## config.mk

```make
export PLATFORM = asap7
export DESIGN_NAME = hazard_resolve
export DESIGN_NICKNAME = d
export VERILOG_FILES = /design/src/rtl/hazard_resolve_pkg.sv /design/src/rtl/hazard_resolve_fwd_sel_decode.sv /design/src/rtl/hazard_resolve.sv
export SDC_FILE = /design/constraint.sdc
export NUM_CORES = 1
export LEC_CHECK = 0
export ABC_CLOCK_PERIOD_IN_PS = 440
export BUFFER_PORTS_ARGS = -buffer_cell BUFx2_ASAP7_75t_R
export CAP_MARGIN = 20
export CORE_MARGIN = 1.5
export CORE_UTILIZATION = 51
export CORNER = TC
export CTS_CLUSTER_DIAMETER = 8
export CTS_CLUSTER_SIZE = 14
export DETAILED_ROUTE_END_ITERATION = 10
export GPL_TIMING_DRIVEN = 0
export HOLD_SLACK_MARGIN = 15.0
export MAX_ROUTING_LAYER = M5
export PLACE_DENSITY = 0.88
export SLEW_MARGIN = 10
export SYNTH_ARGS = -nofsm -noshare
export SYNTH_HDL_FRONTEND = slang
export SYNTH_SLANG_ARGS = --single-unit
```

## constraint.sdc

```tcl
# times in ps, capacitances in fF
create_clock -name clk -period 440 [get_ports clk]
set_input_delay 88 -clock clk [delete_from_list [all_inputs] [get_ports clk]]
set_output_delay 88 -clock clk [all_outputs]
set_load 2 [all_outputs]
```

## src/rtl/hazard_resolve_pkg.sv

```systemverilog
// Shared definitions for the decode-stage hazard chain: hazard type codes,
// forwarding select encodings and the resolver FSM state encoding.
package hazard_resolve_pkg;

  // Hazard type codes produced by the distance-1/distance-2 detector cascade
  localparam logic [3:0] HZ_NONE      = 4'd0;
  localparam logic [3:0] HZ_D1_ALU_RS = 4'd1;
  localparam logic [3:0] HZ_D1_ALU_RT = 4'd2;
  localparam logic [3:0] HZ_D1_LD_RS  = 4'd3;
  localparam logic [3:0] HZ_D1_LD_RT  = 4'd4;
  localparam logic [3:0] HZ_D2_ALU_RS = 4'd5;
  localparam logic [3:0] HZ_D2_ALU_RT = 4'd6;
  localparam logic [3:0] HZ_D2_LD_RS  = 4'd7;
  localparam logic [3:0] HZ_D2_LD_RT  = 4'd8;

  // ID/EX operand select encodings
  localparam logic [1:0] FWD_REG = 2'b00;  // register file
  localparam logic [1:0] FWD_EXM = 2'b01;  // EX/MEM ALU result
  localparam logic [1:0] FWD_MWB = 2'b10;  // MEM/WB result

  typedef enum logic {
    ST_RUN      = 1'b0,
    ST_LU_STALL = 1'b1
  } hz_state_t;

endpackage

```

## src/rtl/hazard_resolve_fwd_sel_decode.sv

```systemverilog
// Combinational decode of the detector's {conf, type} code into the next
// forwarding selects and the load-use indication.
module fwd_sel_decode
  import hazard_resolve_pkg::*;
(
  input  logic       hz_conf,
  input  logic [3:0] hz_type,
  output logic [1:0] next_a,
  output logic [1:0] next_b,
  output logic       is_lu,
  output logic       lu_rt
);

  // Map the hazard code to operand selects; unused codes and conf=0 mean no hazard
  always_comb begin
    next_a = FWD_REG;
    next_b = FWD_REG;
    is_lu  = 1'b0;
    lu_rt  = 1'b0;
    if (hz_conf) begin
      case (hz_type)
        HZ_D1_ALU_RS: next_a = FWD_EXM;
        HZ_D1_ALU_RT: next_b = FWD_EXM;
        HZ_D1_LD_RS:  is_lu  = 1'b1;
        HZ_D1_LD_RT: begin
          is_lu = 1'b1;
          lu_rt = 1'b1;
        end
        HZ_D2_ALU_RS, HZ_D2_LD_RS: next_a = FWD_MWB;
        HZ_D2_ALU_RT, HZ_D2_LD_RT: next_b = FWD_MWB;
        default: ;
      endcase
    end
  end

endmodule

```

## src/rtl/hazard_resolve.sv

```systemverilog
// Hazard resolver: turns the final detector code into registered ID/EX
// forwarding selects and load-use stall/flush controls.
// Optional feature: define HZ_STALL_CNT_EN to build the saturating
// bubble-cycle statistics counter on stall_cnt; otherwise it reads 0.
// A load-use hazard yields LOAD_LAT bubble cycles in total: the detection
// cycle plus LOAD_LAT-1 cycles in LU_STALL. The last LU_STALL cycle
// (bub_cnt==0) is a release cycle with stalls and flush low, so the held
// instruction enters EX on the same edge its select is loaded with MEM/WB.
module hazard_resolve
  import hazard_resolve_pkg::*;
#(
  parameter int LOAD_LAT = 1,
  parameter int CNT_W    = 16
) (
  input  logic             clk,
  input  logic             rst,
  input  logic             hz_hold,
  input  logic             hz_conf,
  input  logic [3:0]       hz_type,
  output logic [1:0]       fwd_a_sel,
  output logic [1:0]       fwd_b_sel,
  output logic             stall_f,
  output logic             stall_d,
  output logic             flush_e,
  output logic [CNT_W-1:0] stall_cnt
);

  localparam logic [1:0] BUB_INIT = 2'(LOAD_LAT - 1);

  hz_state_t  state_reg;
  logic [1:0] bub_cnt_reg;
  logic       lu_rt_reg;
  logic [1:0] fwd_a_reg;
  logic [1:0] fwd_b_reg;

  logic [1:0] next_a;
  logic [1:0] next_b;
  logic       is_lu;
  logic       lu_rt;

  fwd_sel_decode u_dec (
    .hz_conf (hz_conf),
    .hz_type (hz_type),
    .next_a  (next_a),
    .next_b  (next_b),
    .is_lu   (is_lu),
    .lu_rt   (lu_rt)
  );

  // Stall/flush controls: combinational so the load-use bubble lands in the detection cycle
  always_comb begin
    stall_f = 1'b0;
    stall_d = 1'b0;
    flush_e = 1'b0;
    if (rst) begin
      stall_f = 1'b0;
    end else if (hz_hold) begin
      stall_f = 1'b1;
      stall_d = 1'b1;
    end else if (state_reg == ST_RUN) begin
      stall_f = is_lu;
      stall_d = is_lu;
      flush_e = is_lu;
    end else if (bub_cnt_reg != 2'd0) begin
      stall_f = 1'b1;
      stall_d = 1'b1;
      flush_e = 1'b1;
    end
  end

  // FSM, bubble counter, latched operand and registered forwarding selects
  always_ff @(posedge clk) begin
    if (rst) begin
      state_reg   <= ST_RUN;
      bub_cnt_reg <= 2'd0;
      lu_rt_reg   <= 1'b0;
      fwd_a_reg   <= FWD_REG;
      fwd_b_reg   <= FWD_REG;
    end else if (!hz_hold) begin
      case (state_reg)
        ST_RUN: begin
          if (is_lu) begin
            state_reg   <= ST_LU_STALL;
            bub_cnt_reg <= BUB_INIT;
            lu_rt_reg   <= lu_rt;
            fwd_a_reg   <= FWD_REG;
            fwd_b_reg   <= FWD_REG;
          end else begin
            fwd_a_reg <= next_a;
            fwd_b_reg <= next_b;
          end
        end
        ST_LU_STALL: begin
          if (bub_cnt_reg != 2'd0) begin
            bub_cnt_reg <= bub_cnt_reg - 2'd1;
          end else begin
            state_reg <= ST_RUN;
            fwd_a_reg <= lu_rt_reg ? FWD_REG : FWD_MWB;
            fwd_b_reg <= lu_rt_reg ? FWD_MWB : FWD_REG;
          end
        end
      endcase
    end
  end

  assign fwd_a_sel = fwd_a_reg;
  assign fwd_b_sel = fwd_b_reg;

`ifdef HZ_STALL_CNT_EN
  logic [CNT_W-1:0] stall_cnt_reg;

  // Count inserted bubble cycles, saturating at all-ones
  always_ff @(posedge clk) begin
    if (rst) begin
      stall_cnt_reg <= '0;
    end else if (flush_e && !hz_hold && (stall_cnt_reg != {CNT_W{1'b1}})) begin
      stall_cnt_reg <= stall_cnt_reg + CNT_W'(1);
    end
  end

  assign stall_cnt = stall_cnt_reg;
`else
  assign stall_cnt = '0;
`endif

endmodule

```

# ---- Yosys cells after proc, flatten, opt, wreduce, memory -nomap -nowiden
# Cells that the tools add are included.
dict set report classes {
  n_addsub 1
  n_bitwise 2
  n_eq_ne 11
  n_reduce_logical 7
  mux 27
}
# operator n
set op_table {}
lappend op_table {{$mux W2} 10}
lappend op_table {{$pmux W2 S2} 5}
lappend op_table {{$eq A4 B3 Y1 const B} 4}
lappend op_table {{$mux W1} 11}
lappend op_table {{$eq A4 B2 Y1 const B} 2}
lappend op_table {{$reduce_and A3 Y1} 2}
lappend op_table {{$reduce_or A2 Y1} 3}
lappend op_table {{$eq A4 B1 Y1 const B} 1}
lappend op_table {{$eq A4 B4 Y1 const B} 1}
lappend op_table {{$ne A2 B2 Y1 const B} 2}
lappend op_table {{$ne A2 B1 Y1 const B} 1}
lappend op_table {{$not A1 Y1} 2}
lappend op_table {{$pmux W1 S2} 1}
lappend op_table {{$reduce_and A2 Y1} 1}
lappend op_table {{$reduce_bool A2 Y1} 1}
lappend op_table {{$sub A2 B1 Y2 const B} 1}
dict set report totals {
  output_inout_bits 23
  in_bits 8
  elab_cells 53
  register_bits 8
}

# ---- Depth between registers and ports, before layout
# Gate-level depths: netlist (run 1).
dict set report depth {
  word_depth 7
  mapped_depth 6
  mapped_depth_nobuf 5
}

# ---- Hierarchy
# Synthesis (run 1) repeated with hierarchy kept, for this count alone.
dict set report unflattened {
  cells_unflattened 84
  hier_area_um2 8.631
}
# module n_inst area_per_inst_um2 seq_area_each_um2 cells_per_inst
set modules_own_cells {}
lappend modules_own_cells {hazard_resolve 1 7.217 2.333 67}
lappend modules_own_cells {fwd_sel_decode 1 1.414 0.000 17}

# ---- Worst setup path after synthesis (run 1)
# OpenSTA, ideal clock, no wires.
dict set report synth_timing {
  path_type {input to output}
  startpoint {input port hz_type[1]}
  endpoint {output port stall_f}
  setup_slack_ps 137.1
  t_required_ps 352.0
  arrival_ps 214.9
  path_stages 5
  path_buffers 1
  cell_sequence {INVx1 -> OR3x1 -> AO21x2 -> AOI21x1 -> BUFx2}
}
dict set report synth_via {
  elab_chain_cells 7
  elab_cells_between_ends 8
  cone_classes {eq/ne (2); mux (5); reduce/logical (1)}
}
# item line_no
set synth_rtl {}
lappend synth_rtl {{start, declared} hazard_resolve.sv:19} ;# input logic [3:0] hz_type,
lappend synth_rtl {{$eq A4 B2 Y1 or $eq A4 B3 Y1 (tied branches)} hazard_resolve_fwd_sel_decode.sv:21} ;# case (hz_type)
lappend synth_rtl {{$reduce_or A2 Y1 (no line) (*)} --}
lappend synth_rtl {{$mux W1 (*)} hazard_resolve_fwd_sel_decode.sv:21}
lappend synth_rtl {{$mux W1 (*)} hazard_resolve_fwd_sel_decode.sv:20} ;# if (hz_conf) begin
lappend synth_rtl {{$mux W1 (*) (3 in a row)} --}
lappend synth_rtl {{end, declared} hazard_resolve.sv:22} ;# output logic stall_f,
# Mark *: on every way between the ends. The rest lies on a longest branch, timed or not.

# ---- Worst setup path after layout (run 1)
dict set report layout_timing {
  startpoint {input port hz_type[1]}
  endpoint {output port stall_f}
}
dict set report layout_via {
  elab_chain_cells 7
  elab_cells_between_ends 8
  cone_classes {eq/ne (2); mux (5); reduce/logical (1)}
}
# item line_no
set layout_rtl {}
lappend layout_rtl {{$eq A4 B2 Y1 or $eq A4 B3 Y1 (tied branches)} hazard_resolve_fwd_sel_decode.sv:21}
lappend layout_rtl {{$reduce_or A2 Y1 (no line) (*)} --}
lappend layout_rtl {{$mux W1 (*)} hazard_resolve_fwd_sel_decode.sv:21}
lappend layout_rtl {{$mux W1 (*)} hazard_resolve_fwd_sel_decode.sv:20}
lappend layout_rtl {{$mux W1 (*)} hazard_resolve.sv:60} ;# end else if (state_reg == ST_RUN) begin
lappend layout_rtl {{$mux W1 (*)} hazard_resolve.sv:57} ;# end else if (hz_hold) begin
lappend layout_rtl {{$mux W1 (*)} hazard_resolve.sv:55} ;# if (rst) begin
# Marked as above.

==> impl_metrics.toml, run 1 <==
[sta]
rsz0062_at_grt = "no"
setup_viol = 0
slew_headroom_pct = 81.9
min_period_ps = 341
fin_ws_ps = 98.7
fmax_mhz = 2930
hold_viol_final = 0
tightestPinTransition_ps = 58.0
fin_tns_setup_ps = 0
maxSlewViolCount = 0
fin_skew_ps = 2.22
fin_crit_sh_pct = 77.6

[final_layout]
fillers = 127
diodes = 0
nets = 125
syn_to_final_growth_pct = 29.2
drive_gt1_share_pct = 40.9

[yosys]
synth_cell_types = 23
netlist_instances = 85
async_flop_share_pct = 0
synth_common_cells = "19 x BUFx2, 13 x INVx1, 9 x OR3x1"
synth.largest_area_cell = "DFFHQNx1"
netlist_area_sq_um = 8.98
ys_ff_latch = 8
ys_warn_count = 1
yosysSeqAreaShare_pct = 26.0
synth-main-ff-cell = "DFFHQNx1"
synthDominantCellAreaShare_pct = 26.0
ys_top_cells_by_area = "DFFHQNx1 26%, BUFx2 15%, OR3x1 8.8%, AOI21x1 7.8%, INVx1 6.3%"
synth_most_common_cell = "BUFx2"
synth.avg_cell_area_sq_um = 0.106

[clock_network]
clk_pin_slew_ps = 15
cts_num_sinks = 8
ctsRootBufferMaster = "BUFx2"
cts_inserted_buffers = 3
cts_setup_buffers = 0
cts.repair.resized = 0
insertion_delay_ps = 37
hold_buffers = 0
cts_buffer_depth = 2
cts_tree = "done"
htree_levels = 1

[global_route]
grt_start_max_net_pins = 11
grt_pass1_wl_um = 287
grtUsageTotal_pct = 5.73
first_global_vias = 702
grt_overflow = 0

[floorplan]
rows = 15
io_pins = 31
core_area_sq_um = 16.8
dieArea_sq_um = 51.8
fp.dieH_um = 7.20
dieWidth_um = 7.20
start_util_pct = 53.3

[pwr]
leakagePower_nw = 9.92
ir_drop_mv = 1.29
powerDensity_mw_per_mm2 = 4380

[worst_setup_path]
cp-end-kind = "primary output"
cp.arrival_ps = 253
worstSetupStartpointType = "input port"
cp.required_ps = 352
path_class = "input port to primary output"
path_max_fanout = 4

[place]
dp_slack_ps = 98.5
port_buffers = 12
gp_congestion = 0.502
dp_hpwl_um = 148

[status]
status = "completed"

[detailed_routing]
ant_nets = 0
first_pass_iters = 2
wl_um = 174
post_drt_wl_per_cell_um = 1.20
drc = 0
dr_total_vias = 713
via_per_inst = 4.92
drt_iter0_drc = 13

[worst_hold_path]
holdCritPathClass = "register to register"

[flow_run]
cap_violations = 0
-- path summary, 6_finish.rpt --
path / to / cells after the start / slack (ps) / startpoint
worst min register to register: fwd_b_sel[1] / 1 / 59 / fwd_b_sel[1]
worst max-delay path: stall_f / 7 / 99 / hz_type[1]
worst min-delay path: fwd_b_sel[1] / 1 / 59 / fwd_b_sel[1]
worst max register to register: fwd_a_sel[0] / 6 / 229 / state_reg
-- report_power, final --
part / switching (mW) / total, mW / internal (mW)
registers: 0.000247 / 0.0225 / 0.0222
logic: 0.00804 / 0.0142 / 0.00612
clock network: 0.00728 / 0.0143 / 0.00698
total: 0.0156 / 0.0509 / 0.0353
-- through the flow --
stage	util (%)	total power, mW	std cells	area, sq um	hold WS [ps]
2_1_floorplan	-	0.0343	100	9.64	56.4
3_3_place_gp	67.6	0.0370	142	11.4	58.2
3_5_place_dp	67.6	0.0372	142	11.4	59.2
4_1_cts	68.9	0.0509	145	11.6	59.1
5_1_grt	68.9	0.0527	145	11.6	61.7
6_report	68.9	0.0509	145	11.6	59.2
-- critical path, cell delays in order --
cell and delay (ps):
BUFx2 18, INVx1 17, OR3x1 37, AO21x2 34, AOI21x1 16, BUFx2 22
BUFx2 20
-- cells by family (layout without fill, tap and decap cells) --
group	after synthesis	in the layout	share of synthesized area, %
DFF	8	8	26.0
buffers and inverters	34	49	24.0
AOI/OAI and AO/OA	18	18	24.4
and+or+nand+nor	24	24	25.2
other	1	16	0.487
-- routing by layer --
layer	track usage [%]	vias to the layer above	wire, um
M7	-	-	0
M1	-	309	-
M5	3.75	0	17
M4	1.23	17	10
M2	9.60	345	75
M3	7.28	42	71
M6	-	0	0
-- area by class of cell --
type | count | area, sq um | area share, %
multi-input combinational | 42 | 4.45 | 38.3
sequential | 8 | 2.33 | 20.1
buffer | 20 | 1.53 | 13.2
clock buffer | 3 | 0.219 | 1.88
inverter | 14 | 0.627 | 5.40
tap | 30 | 0.875 | 7.54
timing repair buffer | 12 | 0.875 | 7.54
tie | 16 | 0.700 | 6.03
-- cells in the final DEF, fill, tap and decap left out, drive strengths merged --
| cell | count |
|---|---|
| AOI21 | 6 |
| NOR2 | 5 |
| AOI211 | 2 |
| AO21 | 3 |
| AO221 | 2 |
| OR5 | 2 |
| DFFHQN | 8 |
| BUF | 35 |
| OA211 | 2 |
| TIELO | 16 |
| INV | 14 |
| NAND2 | 3 |
| OR3 | 9 |
| OR4 | 2 |
| OR2 | 3 |
| OA21 | 2 |
| OAI21 | 1 |
No activity file was read; power rests on OpenSTA's default activity.
==> run 2: changes to the inputs <==
ABC_CLOCK_PERIOD_IN_PS = 331   (was 440)
CORE_UTILIZATION = 47   (was 51)
PLACE_DENSITY = 0.82   (was 0.88)
clock period = 331 ps   (was 440 ps; I/O delays follow)
==> run 2 against run 1 <==
Final cell count is the same. Clock skew shrank 0.31 ps. Wire length shrank 2.9%. Non-clock buffer count is the same. Sequential power grew 33%. Core utilization shrank 2.6 points. Hold slack lost 0.95 ps. Critical path depth is the same. Largest cell class unchanged.
==> impl_metrics.toml, run 2 (same netlist as run 1, synthesis figures left out) <==
[pwr]
power_frac_seq_pct = 44.4
p_int_mw = 0.0469
leakagePower_nw = 9.92
ir_drop_mv = 2.19
power_frac_comb_pct = 27.9
power_mw = 0.0674
switching_share_pct = 30.3
pwr-share-clk_pct = 27.7
p_sw_mw = 0.0204
powerDensity_mw_per_mm2 = 5800

[global_route]
m3_usage_pct = 6.60
first_global_vias = 654
grt_start_max_net_pins = 11
grtUsageTotal_pct = 5.50
grt.busiest_layer = "M2"
grt_overflow = 0
grt_pass1_wl_um = 274
m4_usage_pct = 0.717
use_m2_pct = 9.81

[final_layout]
seqCellArea_sq_um = 2.33
syn_to_final_growth_pct = 29.2
final_cell_mix = "34 x BUFx2, 16 x TIELOx1, 13 x INVx1"
multi_input_comb_area_sq_um = 4.45
diodes = 0
drive_gt1_share_pct = 40.9
nets = 125
fillers = 99
final_common_cell = "BUFx2"

[clock_network]
clk_pin_slew_ps = 15
cts_inserted_buffers = 3
cts_buffer_depth = 2
insertion_delay_ps = 38
cts_setup_buffers = 0
hold_buffers = 0
htree_levels = 1
cts_tree = "done"
cts_num_sinks = 8
ctsRootBufferMaster = "BUFx2"
cts.repair.resized = 0

[status]
status = "completed"

[place]
gp_congestion = 0.535
dp_hpwl_um = 147
port_buffers = 12
dp_slack_ps = 34.7

[worst_hold_path]
min-delay-start = "fwd_b_sel[1]"
min_path_cells = 1
holdCritPathClass = "register to register"
holdPathEnd = "fwd_b_sel[1]"

[sta]
rsz0062_at_grt = "no"
fin_tns_setup_ps = 0
slew_headroom_pct = 82.1
hold_viol_final = 0
fin_ws_ps = 16.6
maxSlewViolCount = 0
fin_skew_ps = 1.91
fin_crit_sh_pct = 95.0
setup_viol = 0
fmax_mhz = 3180
tightestPinTransition_ps = 57.1
min_period_ps = 314

[detailed_routing]
ant_nets = 0
via_per_inst = 4.90
wl_um = 169
first_pass_iters = 2
drt_iter0_drc = 8
post_drt_wl_per_cell_um = 1.17
dr_total_vias = 710
drc = 0

[floorplan]
dieArea_sq_um = 54.3
fp.dieH_um = 7.37
start_util_pct = 51.3
dieWidth_um = 7.37
core_area_sq_um = 17.5
io_pins = 31
rows = 15

[worst_setup_path]
cp-end-kind = "primary output"
reg2reg_from = "state_reg"
cp.arrival_ps = 248
worstSetupStartpointType = "register"
path_max_fanout = 9
cp.required_ps = 265
r2r-end = "fwd_a_sel[0]"
path_class = "register to primary output"
reg2reg_slack_ps = 117
ff2ff_path_depth = 6

[flow_run]
cap_violations = 0
run 2: cell counts in the layout (fill, tap and decap cells not counted):
No cell type changed its count.
run 2: layout make-up:
type | count | area share (%)
plain buffers | 20 | 13.2
clock buffers | 3 | 1.88
inverters | 14 | 5.40
multi-input cells | 42 | 38.3
flip-flops and latches | 8 | 20.1
well taps | 30 | 7.54
tie cells | 16 | 6.03
repair buffers | 12 | 7.54
run 2: critical path: stages (launching register included):
cell	delay (ps)
DFFHQNx1	55
BUFx6f	24
NAND2x1	11
OR2x2	28
AO21x2	34
AOI21x1	15
BUFx2	22
BUFx2	20
run 2: power groups by stage:
stage | logic (mW) | registers [mW] | clock network (mW)
after floorplan | 0.0149 | 0.0307 | 0
after global placement | 0.0185 | 0.0307 | 0
after detailed placement | 0.0186 | 0.0308 | 0
after CTS | 0.0186 | 0.0299 | 0.0190
after global routing | 0.0199 | 0.0299 | 0.0203
final | 0.0188 | 0.0299 | 0.0187
run 2: how the worst max path moves through the flow:
| stage | start | to | slack [ps] |
|---|---|---|---|
| CTS | state_reg | stall_f | 14 |
| detailed placement | hz_type[1] | stall_f | 35 |
| global route | state_reg | stall_f | 7 |
| finish | state_reg | stall_f | 17 |
| floorplan | hz_type[1] | stall_f | 72 |
| global placement | hz_type[1] | stall_f | 35 |
run 2: stage by stage:
stage,hold slack [ps],utilization (%),area [sq um],cells
global route,59.0,66.3,11.6,145
finish,58.2,66.3,11.6,145
floorplan,56.4,-,9.64,100
detailed placement,58.8,65.1,11.4,142
global placement,58.3,65.1,11.4,142
CTS,57.7,66.3,11.6,145
run 2: per-layer routing:
layer | vias to the layer above | wire length [um]
M6 | 0 | 0
M7 | - | 0
M5 | 0 | 15
M3 | 53 | 65
M1 | 309 | -
M4 | 16 | 15
M2 | 332 | 72
==> run 3: changes to the inputs <==
ABC_AREA = 1   (was default)
CORE_UTILIZATION = 48   (was 47)
==> run 3 against run 2 <==
Synthesized cell count is 1.2% higher. Critical path type unchanged. Global-route usage shrank 0.18 points. Critical path depth is 1 lower. Clock skew is 0.30 ps lower. Final cell count is 2.1% higher. Count of clock-buffer cells in the layout unchanged. Highest routed layer unchanged. Core utilization fell by 2.3 points.
==> impl_metrics.toml, run 3 <==
[status]
status = "completed"

[clock_network]
cts_num_sinks = 8
htree_levels = 1
cts_tree = "done"
cts_inserted_buffers = 3
ctsRootBufferMaster = "BUFx2"
clk_pin_slew_ps = 15
cts_buffer_depth = 2
insertion_delay_ps = 37
hold_buffers = 0
cts_setup_buffers = 0
cts.repair.resized = 0

[sta]
slew_headroom_pct = 81.7
fin_skew_ps = 1.61
min_period_ps = 313
tightestPinTransition_ps = 58.4
fmax_mhz = 3190
rsz0062_at_grt = "no"
hold_slack_ps = 50.1
fin_crit_sh_pct = 94.6
maxSlewViolCount = 0
hold_viol_final = 0
fin_tns_setup_ps = 0
setup_viol = 0

[final_layout]
final_common_cell = "BUFx2"
final_util_pct = 64.1
drive_gt1_share_pct = 42.2
nets = 126
diodes = 0
fillers = 135
final_cell_mix = "32 x BUFx2, 16 x TIELOx1, 9 x NAND2x1"
fin_area_sq_um = 12.4
syn_to_final_growth_pct = 27.6

[detailed_routing]
first_pass_iters = 3
wl_um = 178
post_drt_wl_per_cell_um = 1.20
drt_iter0_drc = 2
ant_nets = 0
via_per_inst = 4.53
dr_total_vias = 670
drc = 0

[yosys]
yosysSeqAreaShare_pct = 24.0
synth_common_cells = "17 x BUFx2, 9 x NAND2x1, 8 x AOI21x1, 8 x DFFHQNx1, 8 x INVx1"
ys_top_cells_by_area = "DFFHQNx1 24%, BUFx2 13%, AOI21x1 9.6%, NAND2x1 8.1%, NOR2x2 6.0%"
synth.largest_area_cell = "DFFHQNx1"
ys_warn_count = 1
netlist_area_sq_um = 9.73
synth_cell_types = 24
netlist_instances = 86
synth_most_common_cell = "BUFx2"
ys_ff_latch = 8
synth-main-ff-cell = "DFFHQNx1"
async_flop_share_pct = 0
synthDominantCellAreaShare_pct = 24.0
synth.avg_cell_area_sq_um = 0.113

[floorplan]
dieWidth_um = 7.50
start_util_pct = 50.2
fp.dieH_um = 7.50
core_area_sq_um = 19.4
io_pins = 31
rows = 16
dieArea_sq_um = 56.3

[worst_setup_path]
worstSetupStartpointType = "register"
cp.arrival_ps = 247
path_max_fanout = 7
cp.required_ps = 265
cp-end-kind = "primary output"
path_class = "register to primary output"

[place]
gp_congestion = 0.513
port_buffers = 12
dpl_cell_area_sq_um = 12.2
dp_hpwl_um = 161

[pwr]
powerDensity_mw_per_mm2 = 5520
leakagePower_nw = 10.7
ir_drop_mv = 1.32

[global_route]
grtUsageTotal_pct = 5.32
first_global_vias = 698
grt_overflow = 0
grt_start_max_net_pins = 11
grt_pass1_wl_um = 291

[worst_hold_path]
holdCritPathClass = "input port to register"

[flow_run]
cap_violations = 0
## run 3: cell count changes in the layout (fill, tap and decap cells not counted), sizes merged, moves of 2 or more
cell and change:
NAND2 +9, OR3 -7, NOR2 +3, AO221 -2, AOI21 +2, INV -2
NAND3 +2, OA211 -2, OR2 -2, OR4 +2, OR5 -2
## run 3: final cells by class
class | instances | area, sq um | share of cell area [%]
Tie cell | 16 | 0.700 | 5.64
Multi-Input combinational cell | 46 | 5.29 | 42.7
Tap cell | 32 | 0.933 | 7.52
Sequential cell | 8 | 2.33 | 18.8
Buffer | 19 | 1.44 | 11.6
Clock buffer | 3 | 0.219 | 1.76
Inverter | 12 | 0.612 | 4.94
Timing Repair Buffer | 12 | 0.875 | 7.05
## run 3: where the power goes
part,switching (mW),internal [mW],total [mW]
Clock,0.00957,0.00926,0.0188
Sequential,0.000330,0.0296,0.0299
Combinational,0.0119,0.00774,0.0197
## run 3: metrics by stage
stage | power (mW) | cells | setup slack (ps)
6_report | 0.0684 | 148 | 18.0
5_1_grt | 0.0711 | 148 | 8.35
4_1_cts | 0.0687 | 148 | 15.2
3_5_place_dp | 0.0503 | 145 | 22.2
3_3_place_gp | 0.0501 | 145 | 26.3
2_1_floorplan | 0.0463 | 101 | 69.5
## run 3: kinds of logic (layout without fill, tap and decap cells)
kind of cell	count (synthesis)	count (layout)	share of synthesized area [%]
and+or+nand+nor	31	31	36.0
buffers and inverters	31	46	21.1
AOI/OAI and AO/OA	15	15	18.4
DFF	8	8	24.0
other	1	16	0.450
## run 3: per-layer routing
| layer | track usage (%) | wire length, um |
|---|---|---|
| M2 | 6.89 | 64 |
| M3 | 7.89 | 82 |
| M4 | 1.88 | 11 |
| M5 | 3.53 | 20 |
| M6 | - | 0 |
| M7 | - | 0 |
## run 3: worst max-delay path: stages, from the launching register on
cell      delay, ps
DFFHQNx1         66
INVx2            26
OA21x2           31
NAND2x1          27
AND2x4           27
NOR2x2            9
BUFx2            22
## run 3: worst paths after layout
kind | startpoint | endpoint | cells past startpoint | slack [ps]
max | state_reg | flush_e | 6 | 18
min | rst | fwd_b_sel[0] | 2 | 50
max reg2reg | state_reg | fwd_a_sel[1] | 6 | 123
min reg2reg | fwd_a_sel[0] | fwd_a_sel[0] | 3 | 66
